<file path="src/rtl/enemy_bullet_pool.sv">
// enemy_bullet_pool: fixed pool of downward enemy bullets with fire, motion, player-hit detection and pixel output.
module enemy_bullet_pool #(
  parameter int NUM_SLOTS = 4,
  parameter int SPEED     = 2,
  parameter int B_W       = 6,
  parameter int B_H       = 12,
  parameter int P_W       = 46,
  parameter int P_H       = 40,
  parameter int Y_LIMIT   = 480
) (
  input  logic                               clk,
  input  logic                               rst,
  input  logic                               move_tick,
  input  logic                               boom,
  input  logic                               fire_req,
  input  logic [9:0]                         fire_x,
  input  logic [9:0]                         fire_y,
  output logic                               fire_ack,
  output logic                               fire_drop,
  input  logic [9:0]                         p_x,
  input  logic [9:0]                         p_y,
  input  logic [9:0]                         x,
  input  logic [9:0]                         y,
  output logic                               ebullet_en,
  output logic [11:0]                        ebullet_rgb,
  output logic                               player_hit,
  output logic [$clog2(NUM_SLOTS+1)-1:0]     active_cnt
);
  localparam int CW = $clog2(NUM_SLOTS + 1);
  localparam logic [10:0] YL = 11'(Y_LIMIT);
  localparam logic [10:0] SP = 11'(SPEED);
  localparam logic [10:0] BW = 11'(B_W);
  localparam logic [10:0] BH = 11'(B_H);
  localparam logic [10:0] PW = 11'(P_W);
  localparam logic [10:0] PH = 11'(P_H);
  logic [NUM_SLOTS-1:0]       valid_q, valid_d;
  logic [NUM_SLOTS-1:0][9:0]  bx_q, bx_d, by_q, by_d;
  logic [CW-1:0]              cnt_q, cnt_d;
  logic                       ack_q, drop_q, hit_q, hit_d, fire_ok, found, en;
  logic [10:0]                ny, bx_e, px_e, py_e, xx, yy;
  assign px_e = {1'b0, p_x};
  assign py_e = {1'b0, p_y};
  assign xx   = {1'b0, x};
  assign yy   = {1'b0, y};
  // Fire only sees slots free at cycle start, so a slot vacated this cycle waits one cycle.
  always_comb begin
    valid_d = valid_q;
    bx_d    = bx_q;
    by_d    = by_q;
    hit_d   = 1'b0;
    found   = 1'b0;
    ny      = '0;
    bx_e    = '0;
    cnt_d   = '0;
    fire_ok = fire_req && !boom && ({1'b0, fire_y} < YL) && !(&valid_q);
    for (int i = 0; i < NUM_SLOTS; i++) begin
      ny   = {1'b0, by_q[i]} + SP;
      bx_e = {1'b0, bx_q[i]};
      if (boom) valid_d[i] = 1'b0;
      else if (move_tick && valid_q[i]) begin
        if (ny >= YL) valid_d[i] = 1'b0;
        else if (bx_e < px_e + PW && bx_e + BW > px_e && ny < py_e + PH && ny + BH > py_e) begin
          valid_d[i] = 1'b0;
          hit_d      = 1'b1;
        end else by_d[i] = ny[9:0];
      end
      if (fire_ok && !valid_q[i] && !found) begin
        found      = 1'b1;
        valid_d[i] = 1'b1;
        bx_d[i]    = fire_x;
        by_d[i]    = fire_y;
      end
    end
    for (int i = 0; i < NUM_SLOTS; i++) cnt_d = cnt_d + CW'(valid_d[i]);
  end
  always_comb begin
    en = 1'b0;
    for (int i = 0; i < NUM_SLOTS; i++)
      en = en | (valid_q[i] && xx >= {1'b0, bx_q[i]} && xx < {1'b0, bx_q[i]} + BW &&
                 yy >= {1'b0, by_q[i]} && yy < {1'b0, by_q[i]} + BH);
  end
  always_ff @(posedge clk or posedge rst) begin
    if (rst) begin
      valid_q <= '0;
      bx_q    <= '0;
      by_q    <= '0;
      cnt_q   <= '0;
      ack_q   <= 1'b0;
      drop_q  <= 1'b0;
      hit_q   <= 1'b0;
    end else begin
      valid_q <= valid_d;
      bx_q    <= bx_d;
      by_q    <= by_d;
      cnt_q   <= cnt_d;
      ack_q   <= fire_ok;
      drop_q  <= fire_req && !fire_ok;
      hit_q   <= hit_d;
    end
  end
  assign fire_ack    = ack_q;
  assign fire_drop   = drop_q;
  assign player_hit  = hit_q;
  assign active_cnt  = cnt_q;
  assign ebullet_en  = en;
  assign ebullet_rgb = en ? 12'hF00 : 12'h000;
endmodule

</file>
<file path="config.mk">
export PLATFORM = asap7
export DESIGN_NAME = enemy_bullet_pool
export DESIGN_NICKNAME = d
export VERILOG_FILES = /design/src/rtl/enemy_bullet_pool.sv
export SDC_FILE = /design/constraint.sdc
export NUM_CORES = 1
export LEC_CHECK = 0
export ABC_AREA = 1
export BUFFER_PORTS_ARGS = -buffer_cell BUFx2_ASAP7_75t_R
export CAP_MARGIN = 10
export CORE_AREA = 1 1 19.4 19.6
export CORNER = TC
export DETAILED_ROUTE_END_ITERATION = 16
export DIE_AREA = 0 0 20.4 20.6
export PLACE_DENSITY = 0.84
export SYNTH_ARGS = -nofsm -noshare
export SYNTH_HDL_FRONTEND = slang
export SYNTH_SLANG_ARGS = --single-unit
</file>
<file path="constraint.sdc">
# times in ps, capacitances in fF
create_clock -name clk -period 520 [get_ports clk]
set_input_delay 26 -clock clk [delete_from_list [all_inputs] [get_ports clk]]
set_output_delay 26 -clock clk [all_outputs]
set_load 2 [all_outputs]
</file>
==> results of run 1 <==
sequential cells by signal, indices dropped and copies added, names as in the netlist:
register	cells
fire_drop	1
by_q	40
valid_q	4
active_cnt	3
fire_ack	1
bx_e	10
player_hit	1
bx_q	30
cell usage after synthesis (all sizes together) (4+ instances only):
| master | n | area share [%] |
|---|---|---|
| BUF | 81 | 3.6 |
| NOR3 | 4 | 0.41 |
| AOI21 | 70 | 4.4 |
| OR2 | 10 | 0.47 |
| AND3 | 53 | 2.5 |
| AOI211 | 8 | 0.75 |
| OR4 | 7 | 0.40 |
| OA22 | 12 | 0.94 |
| AO221 | 16 | 1.3 |
| AND4 | 6 | 0.33 |
| AND2 | 66 | 3.2 |
| NAND2 | 214 | 10 |
| NOR2 | 174 | 8.4 |
| DFFASRHQN | 90 | 18 |
| AO32 | 5 | 0.31 |
| INV | 232 | 5.7 |
| XNOR2 | 11 | 0.94 |
| OA21 | 60 | 3.3 |
| OR3 | 16 | 0.75 |
| AOI221 | 4 | 0.44 |
| OAI21 | 97 | 6.1 |
| MAJ | 22 | 1.5 |
| AO21 | 160 | 7.5 |
| NAND3 | 18 | 1.6 |
| AOI22 | 48 | 3.7 |
| AO22 | 31 | 2.2 |
| OAI22 | 19 | 1.5 |
| OA211 | 7 | 0.44 |
| XOR2 | 100 | 8.6 |
per-layer routing:
| layer | up-vias | track usage (%) | share of wire, % |
|---|---|---|---|
| M5 | 0 | 3.43 | 3.3 |
| M4 | 134 | 1.93 | 11 |
| M6 | 0 | 0 | 0 |
| M3 | 1243 | 30.9 | 54 |
| M1 | 5998 | - | - |
| M2 | 8578 | 29.8 | 31 |
| M7 | - | 0 | 0 |
worst register-to-register path, stage delays in order (launching register included):
cell and delay [ps]:
DFFASRHQNx1 69, BUFx3 27, OR3x1 33, AO21x2 31, NAND2x2 18, NOR2x2 15
NAND2x1 18, NOR2x1 19, AND2x2 27, XOR2x1 28, AO21x1 28, INVx1 11
AOI21x1 13, OAI21x1 19, NAND2x1 11, AO21x1 28, FAx1 53, INVx1 20
OAI21x1 18, XOR2x2 37
logic make-up after synthesis:
kind of cell	Yosys count	synth area share (%)
xor gates and xnor gates	111	9.53
AOI/OAI and AO/OA	537	32.7
adders and majority gates	23	1.65
and+or+nand+nor	569	28.4
other	2	0.0468
buffers and inverters	313	9.35
DFF	90	18.2
metrics by stage:
stage	cell area [µm²]	setup slack, ps
2_1_floorplan	191	-35.6
5_1_grt	215	-34.4
3_5_place_dp	208	-24.3
6_report	215	-18.2
3_3_place_gp	208	-13.5
4_1_cts	215	-7.23
power groups by stage:
stage / Combinational (mW) / Sequential [mW] / Clock, mW
after floorplan: 0.909 / 0.249 / 0
after global placement: 1.15 / 0.248 / 0
after detailed placement: 1.17 / 0.250 / 0
after CTS: 1.18 / 0.244 / 0.132
after global routing: 1.24 / 0.247 / 0.139
final: 1.20 / 0.245 / 0.133
cell type report:
class	instances	area (µm²)
timing repair buffer	286	23.5
clock buffer	9	0.919
multi-input combinational	1240	136
fill	1750	122
tap	136	3.97
tie	98	4.29
clock inverter	7	1.81
sequential	90	34.1
inverter	232	10.8
timing repair:
action	in CTS	in global routing
resized for setup	7	1
hold endpoints to repair	87	6
setup buffers	6	1
setup endpoints to repair	3	8
hold buffers	39	4
pin swaps	9	0
path summary, 6_finish.rpt:
check | slack, ps | start | depth (start not counted) | endpoint
min in group asynchronous | 7 | rst | 4 | by_q[23]
setup reg to reg | -18 | by_q[2] | 19 | active_cnt[1]
max in group asynchronous | 382 | rst | 5 | by_q[35]
hold / removal | 4 | fire_x[7] | 4 | bx_e[7]
setup / recovery | -18 | by_q[2] | 19 | active_cnt[1]
hold reg to reg | 70 | by_q[9] | 1 | by_q[9]
==> impl_metrics.json, run 1 <==
{
  "status": "finished with violations",
  "violations": "setup timing",
  "cp.arrival_ps": 596,
  "grt_max_degree": 61,
  "crit_family": "simple AND/OR/NAND/NOR gates",
  "crit_buf_inv": 3,
  "rsz0062_at_grt": "yes",
  "drcViolationCount": 0,
  "port_buffers": 75,
  "dr_wl_m4_um": 549,
  "grt_pass1_vias": 14400,
  "async_reset_ff_share_pct": 100,
  "dieArea_um2": 420,
  "numClockSinks": 90,
  "cap_violations": 0,
  "fmax_mhz": 1860,
  "routed_wl_mm": 4.78,
  "core_area_um2": 337,
  "core.rowCount": 68,
  "p_comb_share_pct": 76.0,
  "floorplan.initialDensity_pct": 55.5,
  "ys_warn_count": 1,
  "maxSlewHeadroom_pct": 24.9,
  "fin_util_pct": 63.8,
  "htreeDepth": 3,
  "min_period_ps": 538,
  "clk_path_buf_depth": 2,
  "clock-root-buffer": "BUFx4",
  "grt_usage_pct": 13.8,
  "ant_nets": 0,
  "synth_top_flop_cell": "DFFASRHQNx1",
  "syn_avg_cell_area_um2": 0.114,
  "syn_inst": 1645,
  "slew_violations": 0,
  "ys_ff_latch": 90,
  "fin_ws_ps": -18.2,
  "first_pass_iters": 4,
  "worst_pin_slew_ps": 240,
  "place_hpwl_mm": 3.91,
  "die_height_um": 20.6,
  "power_frac_seq_pct": 15.6,
  "ys_seq_area_share_pct": 18.2,
  "hold_class": "input pin to flop",
  "total_power_mw": 1.57,
  "cts_buffers": 9,
  "endpoint_kind": "flop",
  "crit_type": "flop to flop",
  "antenna_cells": 0,
  "path_cells": "BUFx3, OR3x1, AO21x2, NAND2x2, NOR2x2, NAND2x1, NOR2x1, AND2x2, XOR2x1, AO21x1, INVx1, AOI21x1, OAI21x1, NAND2x1, AO21x1, FAx1, INVx1, OAI21x1, XOR2x2",
  "mostFrequentLayoutCell": "INVx1",
  "powerDensity_mw_per_mm2": 7320,
  "p_leak_nw": 176,
  "area_growth_pct": 15.0,
  "drive_above_1_share_pct": 33.3,
  "viasPerCell": 7.60,
  "clock_skew_ps": 6.96,
  "clockPowerShare_pct": 8.4,
  "overflow": 0,
  "switching_share_pct": 47.4,
  "io_pins": 84,
  "clk_pin_slew_ps": 35,
  "ir_drop_v": 0.00357,
  "internal-power_mw": 0.826,
  "critPathMaxStageDelay_ps": 69,
  "dp.cells": 2032,
  "fin_setup_tns_ps": -47.9,
  "p_sw_mw": 0.746,
  "critPathRequiredTime_ps": 577,
  "worst_hold_slack_ps": 4.01,
  "period_share_pct": 103,
  "avgRoutedWirePerCell_um": 2.28,
  "startpoint_type": "flop",
  "syn_area_um2": 187,
  "wl_m2_mm": 1.49,
  "grt_pass1_wl_mm": 7.38,
  "synth_cell_type_count": 50,
  "m3_length_mm": 2.58,
  "setup_violations": 3,
  "stdcell_count": 2098,
  "worstSkewPairLatency_ps": 73,
  "die_x_um": 20.4,
  "path_max_fanout": 3,
  "vias": 16000,
  "nets": 2023,
  "layout_common_cells": "INVx1, NAND2x1, BUFx3",
  "finalWeightedCongestion": 0.600,
  "final_hold_viol_count": 0,
  "cts_tree": "done",
  "slowest_stage": "DFFASRHQNx1",
  "drt-initial-drc-count": 311
}
(Power assumes the default switching activity.)
==> run 2: changes to the inputs <==
CTS_BUF_LIST = BUFx16f_ASAP7_75t_R   (was unset)
MAX_ROUTING_LAYER = M5   (was unset)
==> run 2 against run 1 <==
Effect of this change:
- the flow finishes with violations (hold timing, setup timing)
- clock power increased by 79%
- cell count fell by 1.2%
- sequential power hardly changed
- non-clock buffer count is 25 lower
- global-route usage grew 3.8 points
- maximum frequency is 0.77% higher
- final area decreased by 0.22%
==> impl_metrics.json, run 2 (synthesis gave the netlist of run 1 again) <==
{
  "place_hpwl_mm": 3.88,
  "htreeDepth": 3,
  "drcViolationCount": 0,
  "final_hold_viol_count": 2,
  "drive_above_1_share_pct": 32.3,
  "crit_type": "flop to flop",
  "dpl_cell_area_um2": 208,
  "first_pass_iters": 4,
  "port_buffers": 75,
  "stdcell_count": 2073,
  "p_leak_nw": 180,
  "vias": 15800,
  "fmax_mhz": 1870,
  "area_growth_pct": 14.7,
  "cp.arrival_ps": 566,
  "rsz0062_at_grt": "yes",
  "hold_class": "input pin to async pin",
  "io_pins": 84,
  "reg2reg_to": "active_cnt[1]",
  "slew_violations": 0,
  "slowest_stage": "DFFASRHQNx1",
  "viasPerCell": 7.62,
  "setup_violations": 3,
  "grt_usage_pct": 17.6,
  "antenna_cells": 0,
  "endpoint_kind": "flop",
  "startpoint": "by_q[2]",
  "grt_max_degree": 61,
  "die_height_um": 20.6,
  "rrSetupSlack_ps": -14,
  "worst_pin_slew_ps": 241,
  "r2r-start": "by_q[2]",
  "critPathRequiredTime_ps": 552,
  "path_cells": "BUFx3, OR3x1, AO21x2, NAND2x2, NOR2x2, NAND2x2, NOR2x1, AND2x2, XOR2x1, AO21x1, INVx1, AOI21x1, OAI21x1, NAND2x1, AO21x2, FAx1, INVx1, OAI21x1, XOR2x2",
  "numClockSinks": 90,
  "total_power_mw": 1.68,
  "floorplan.initialDensity_pct": 55.5,
  "die_x_um": 20.4,
  "fill_cells": 1691,
  "cap_violations": 0,
  "ant_nets": 0,
  "status": "finished with violations",
  "powerDensity_mw_per_mm2": 7850,
  "layout_common_cells": "INVx1, NAND2x1, BUFx3",
  "mostFrequentLayoutCell": "INVx1",
  "endpoint": "active_cnt[1]",
  "ff_latch_area_um2": 34.1,
  "clk_path_buf_depth": 2,
  "worstSkewPairLatency_ps": 51,
  "final_area_um2": 214,
  "fin_ws_ps": -14.1,
  "grt_pass1_wl_mm": 7.24,
  "grt_pass1_vias": 14000,
  "cts_buffers": 9,
  "multi_input_area_um2": 136,
  "top_register": "by_q",
  "maxSlewHeadroom_pct": 24.7,
  "dp.cells": 2033,
  "nets": 1998,
  "clock_skew_ps": 4.62,
  "avgRoutedWirePerCell_um": 2.30,
  "violations": "hold timing, setup timing",
  "clock-root-buffer": "BUFx16f",
  "reg2reg_depth": 19,
  "dieArea_um2": 420,
  "fin_setup_tns_ps": -36.2,
  "path_max_fanout": 3,
  "ir_drop_v": 0.00320,
  "fin_util_pct": 63.6,
  "largest_reg_flops": 40,
  "period_share_pct": 103,
  "cts_tree": "done",
  "startpoint_type": "flop",
  "drt-initial-drc-count": 415,
  "min_period_ps": 534,
  "finalWeightedCongestion": 0.663,
  "overflow": 0,
  "critPathMaxStageDelay_ps": 65,
  "clk_pin_slew_ps": 15,
  "worst_hold_slack_ps": -0.114,
  "core.rowCount": 68,
  "routed_wl_mm": 4.76,
  "core_area_um2": 337
}
[run 2: changes by cell type in the layout (fill, tap and decap cells not counted), moves of 4 or more]
cell / delta
BUFx2: -38
BUFx3: +12
BUFx16f: +9
BUFx4: -9
INVx8: +5
INVx1: +4
INVx2: -4
[run 2: worst min-delay path by stage]
| stage | start | endpoint | slack, ps | depth (start not counted) |
|---|---|---|---|---|
| 2_1_floorplan | boom | player_hit | 21 | 1 |
| 3_3_place_gp | fire_req | fire_drop | 51 | 3 |
| 3_5_place_dp | fire_req | fire_drop | 52 | 3 |
| 4_1_cts | fire_x[1] | bx_q[11] | 0.1 | 2 |
| 5_1_grt | fire_x[4] | bx_q[14] | 1 | 2 |
| 6_report | rst | by_q[21] | -0.1 | 2 |
[run 2: per-stage QoR]
| step | hold WS, ps | setup slack (ps) |
|---|---|---|
| after floorplan | 20.6 | -35.6 |
| after global placement | 51.3 | -14.0 |
| after detailed placement | 52.4 | -22.3 |
| after CTS | 0.131 | -9.33 |
| after global routing | 0.978 | -34.3 |
| final | -0.114 | -14.1 |
[run 2: what timing repair did]
action                     in CTS  in global routing
setup endpoints to repair       3                  3
hold endpoints to repair        5                  1
setup buffers                   9                 10
resized for setup               1                  5
hold buffers                    4                  1
pin swaps                       7                 27
[run 2: critical path, delay by kind of cell, from the launching register on]
kind | cells | cell delay, ps
compound gates | 6 | 139
xor+xnor | 2 | 65
simple gates | 7 | 133
flops | 1 | 65
buf+inv | 3 | 60
fa+ha+maj | 1 | 50
[run 2: layer usage]
metal | GRT usage [%] | share of wire [%] | routed length (µm)
M5 | 2.18 | 1.8 | 87
M7 | - | 0 | 0
M2 | 29.3 | 32 | 1510
M4 | 2.15 | 11 | 534
M3 | 31.0 | 55 | 2630
M6 | - | 0 | 0
[run 2: report_power, final]
| part | total, mW | leakage [nW] | switching [mW] | internal, mW |
|---|---|---|---|---|
| clock network | 0.238 | 5.88 | 0.108 | 0.130 |
| logic | 1.20 | 159 | 0.616 | 0.583 |
| registers | 0.247 | 14.9 | 0.0393 | 0.207 |
| total | 1.68 | 180 | 0.762 | 0.921 |
[run 2: layout make-up]
type	count	share of cell area (%)
repair buffers	261	10.2
tie cells	98	2.00
clock buffers	9	1.35
flip-flops and latches	90	15.9
well taps	136	1.85
clock inverters	7	0.435
multi-input cells	1240	63.2
inverters	232	5.00
==> run 3: changes to the inputs <==
CTS_BUF_LIST = BUFx8_ASAP7_75t_R   (was BUFx16f_ASAP7_75t_R)
PLACE_DENSITY = 0.81   (was 0.84)
clock period = 510 ps   (was 520 ps; I/O delays follow)
==> run 3 against run 2 <==
Effect of this change:
- the flow finishes with violations (setup timing)
- final area rose by 0.67%
- core utilization rose by 0.43 points
- cell count up 1.7%
- via count shrank 0.63%
- non-clock buffer count is 35 higher
- largest cell class unchanged
==> impl_metrics.json, run 3 (synthesis gave the netlist of run 1 again) <==
{
  "core_area_um2": 337,
  "setup_violations": 3,
  "dieArea_um2": 420,
  "drive_above_1_share_pct": 33.4,
  "grt_max_degree": 59,
  "floorplan.initialDensity_pct": 55.5,
  "wl_m2_mm": 1.54,
  "routed_wl_mm": 4.73,
  "viasPerCell": 7.44,
  "path_max_fanout": 3,
  "die_x_um": 20.4,
  "cts_buffers": 9,
  "numClockSinks": 90,
  "finalWeightedCongestion": 0.666,
  "clock-root-buffer": "BUFx8",
  "grt_pass1_vias": 14300,
  "critPathRequiredTime_ps": 551,
  "period_share_pct": 106,
  "ant_nets": 0,
  "status": "finished with violations",
  "dpl_worst_slack_ps": -35.7,
  "powerDensity_mw_per_mm2": 7620,
  "total_power_mw": 1.64,
  "clock_skew_ps": 4.90,
  "nets": 2033,
  "ir_drop_v": 0.00346,
  "reg2reg_to": "active_cnt[1]",
  "reg2reg_depth": 19,
  "cp.arrival_ps": 580,
  "final_area_um2": 216,
  "slew_violations": 0,
  "htreeDepth": 3,
  "port_buffers": 75,
  "clk_pin_slew_ps": 21,
  "maxSlewHeadroom_pct": 32.1,
  "rsz0062_at_grt": "yes",
  "final_hold_viol_count": 0,
  "core.rowCount": 68,
  "crit_type": "flop to flop",
  "dpl_cell_area_um2": 211,
  "endpoint_kind": "flop",
  "fin_util_pct": 64.0,
  "vias": 15700,
  "min_period_ps": 539,
  "cap_violations": 0,
  "grt_pass1_wl_mm": 7.29,
  "hold_class": "input pin to flop",
  "io_pins": 84,
  "overflow": 0,
  "p_leak_nw": 180,
  "die_height_um": 20.6,
  "drcViolationCount": 0,
  "fmax_mhz": 1850,
  "fin_setup_tns_ps": -83.2,
  "drt-initial-drc-count": 289,
  "mostFrequentLayoutCell": "INVx1",
  "layout_common_cells": "INVx1, BUFx3, NAND2x1",
  "worst_pin_slew_ps": 217,
  "startpoint_type": "flop",
  "cts_tree": "done",
  "holdPathEnd": "fire_drop",
  "largest_reg_flops": 40,
  "area_growth_pct": 15.5,
  "fin_ws_ps": -29.3,
  "worstSkewPairLatency_ps": 60,
  "first_pass_iters": 4,
  "m3_length_mm": 2.59,
  "holdPathStages": 4,
  "place_hpwl_mm": 3.96,
  "r2r-start": "by_q[2]",
  "grt_usage_pct": 17.7,
  "holdCritStartpoint": "fire_req",
  "antenna_cells": 0,
  "dr_wl_m4_um": 455,
  "avgRoutedWirePerCell_um": 2.24,
  "rrSetupSlack_ps": -29,
  "clk_path_buf_depth": 2,
  "top_register": "by_q",
  "violations": "setup timing"
}
[run 3: changes by cell type in the layout (fill, tap and decap cells not counted), sizes merged]
cell     change
BUF         +35
CKINVDC      +1
INV          -1
[run 3: report_power, final]
part,leakage (nW),switching (mW),internal [mW]
clock network,3.12,0.0927,0.0696
logic,162,0.629,0.609
registers,14.9,0.0350,0.210
[run 3: how the worst max path moves through the flow]
stage              from            end  slack, ps
3_3_place_gp    by_q[2]  active_cnt[1]        -25
2_1_floorplan  by_q[32]  active_cnt[1]        -46
6_report        by_q[2]  active_cnt[1]        -29
5_1_grt         by_q[2]  active_cnt[1]        -48
4_1_cts         by_q[2]  active_cnt[1]        -22
3_5_place_dp    by_q[2]  active_cnt[1]        -36
[run 3: critical path: stages (launching register included)]
cell	delay [ps]
DFFASRHQNx1	70
BUFx3	28
OR3x1	32
AO21x2	30
NAND2x2	15
NOR2x2	14
NAND2x1	16
NOR2x1	19
AND2x2	26
XOR2x1	27
AO21x1	29
INVx1	13
AOI21x1	13
OAI21x1	18
NAND2x1	12
AO21x1	28
FAx1	54
INVx1	20
OAI21x1	17
XOR2x2	36
[run 3: repair_timing]
item,in CTS,in global routing
gates resized for setup,3,0
hold endpoints to repair,29,0
pin swaps,5,2
setup endpoints to repair,3,11
hold buffers,16,0
setup buffers,6,2
[run 3: stage by stage]
stage / std cells / hold WS [ps]
after floorplan: 1741 / 20.1
after detailed placement: 2068 / 51.8
after CTS: 2106 / 0.983
final: 2108 / 3.27
after global routing: 2108 / 3.65
after global placement: 2068 / 50.8
[run 3: final cells by class]
cell class	count	area (µm²)
multi-input cells	1240	135
fillers	1819	121
flip-flops and latches	90	34.1
repair buffers	296	24.7
inverters	232	10.7
tie cells	98	4.29
well taps	136	3.97
clock buffers	9	1.57
clock inverters	7	0.977
[run 3: routing by layer]
| layer | GRT usage (%) | vias up | share of wire [%] |
|---|---|---|---|
| M1 | - | 6018 | - |
| M2 | 29.1 | 8586 | 33 |
| M3 | 31.1 | 962 | 55 |
| M4 | 1.70 | 121 | 9.6 |
| M5 | 2.99 | 0 | 3.0 |
| M6 | - | 0 | 0 |
| M7 | - | - | 0 |
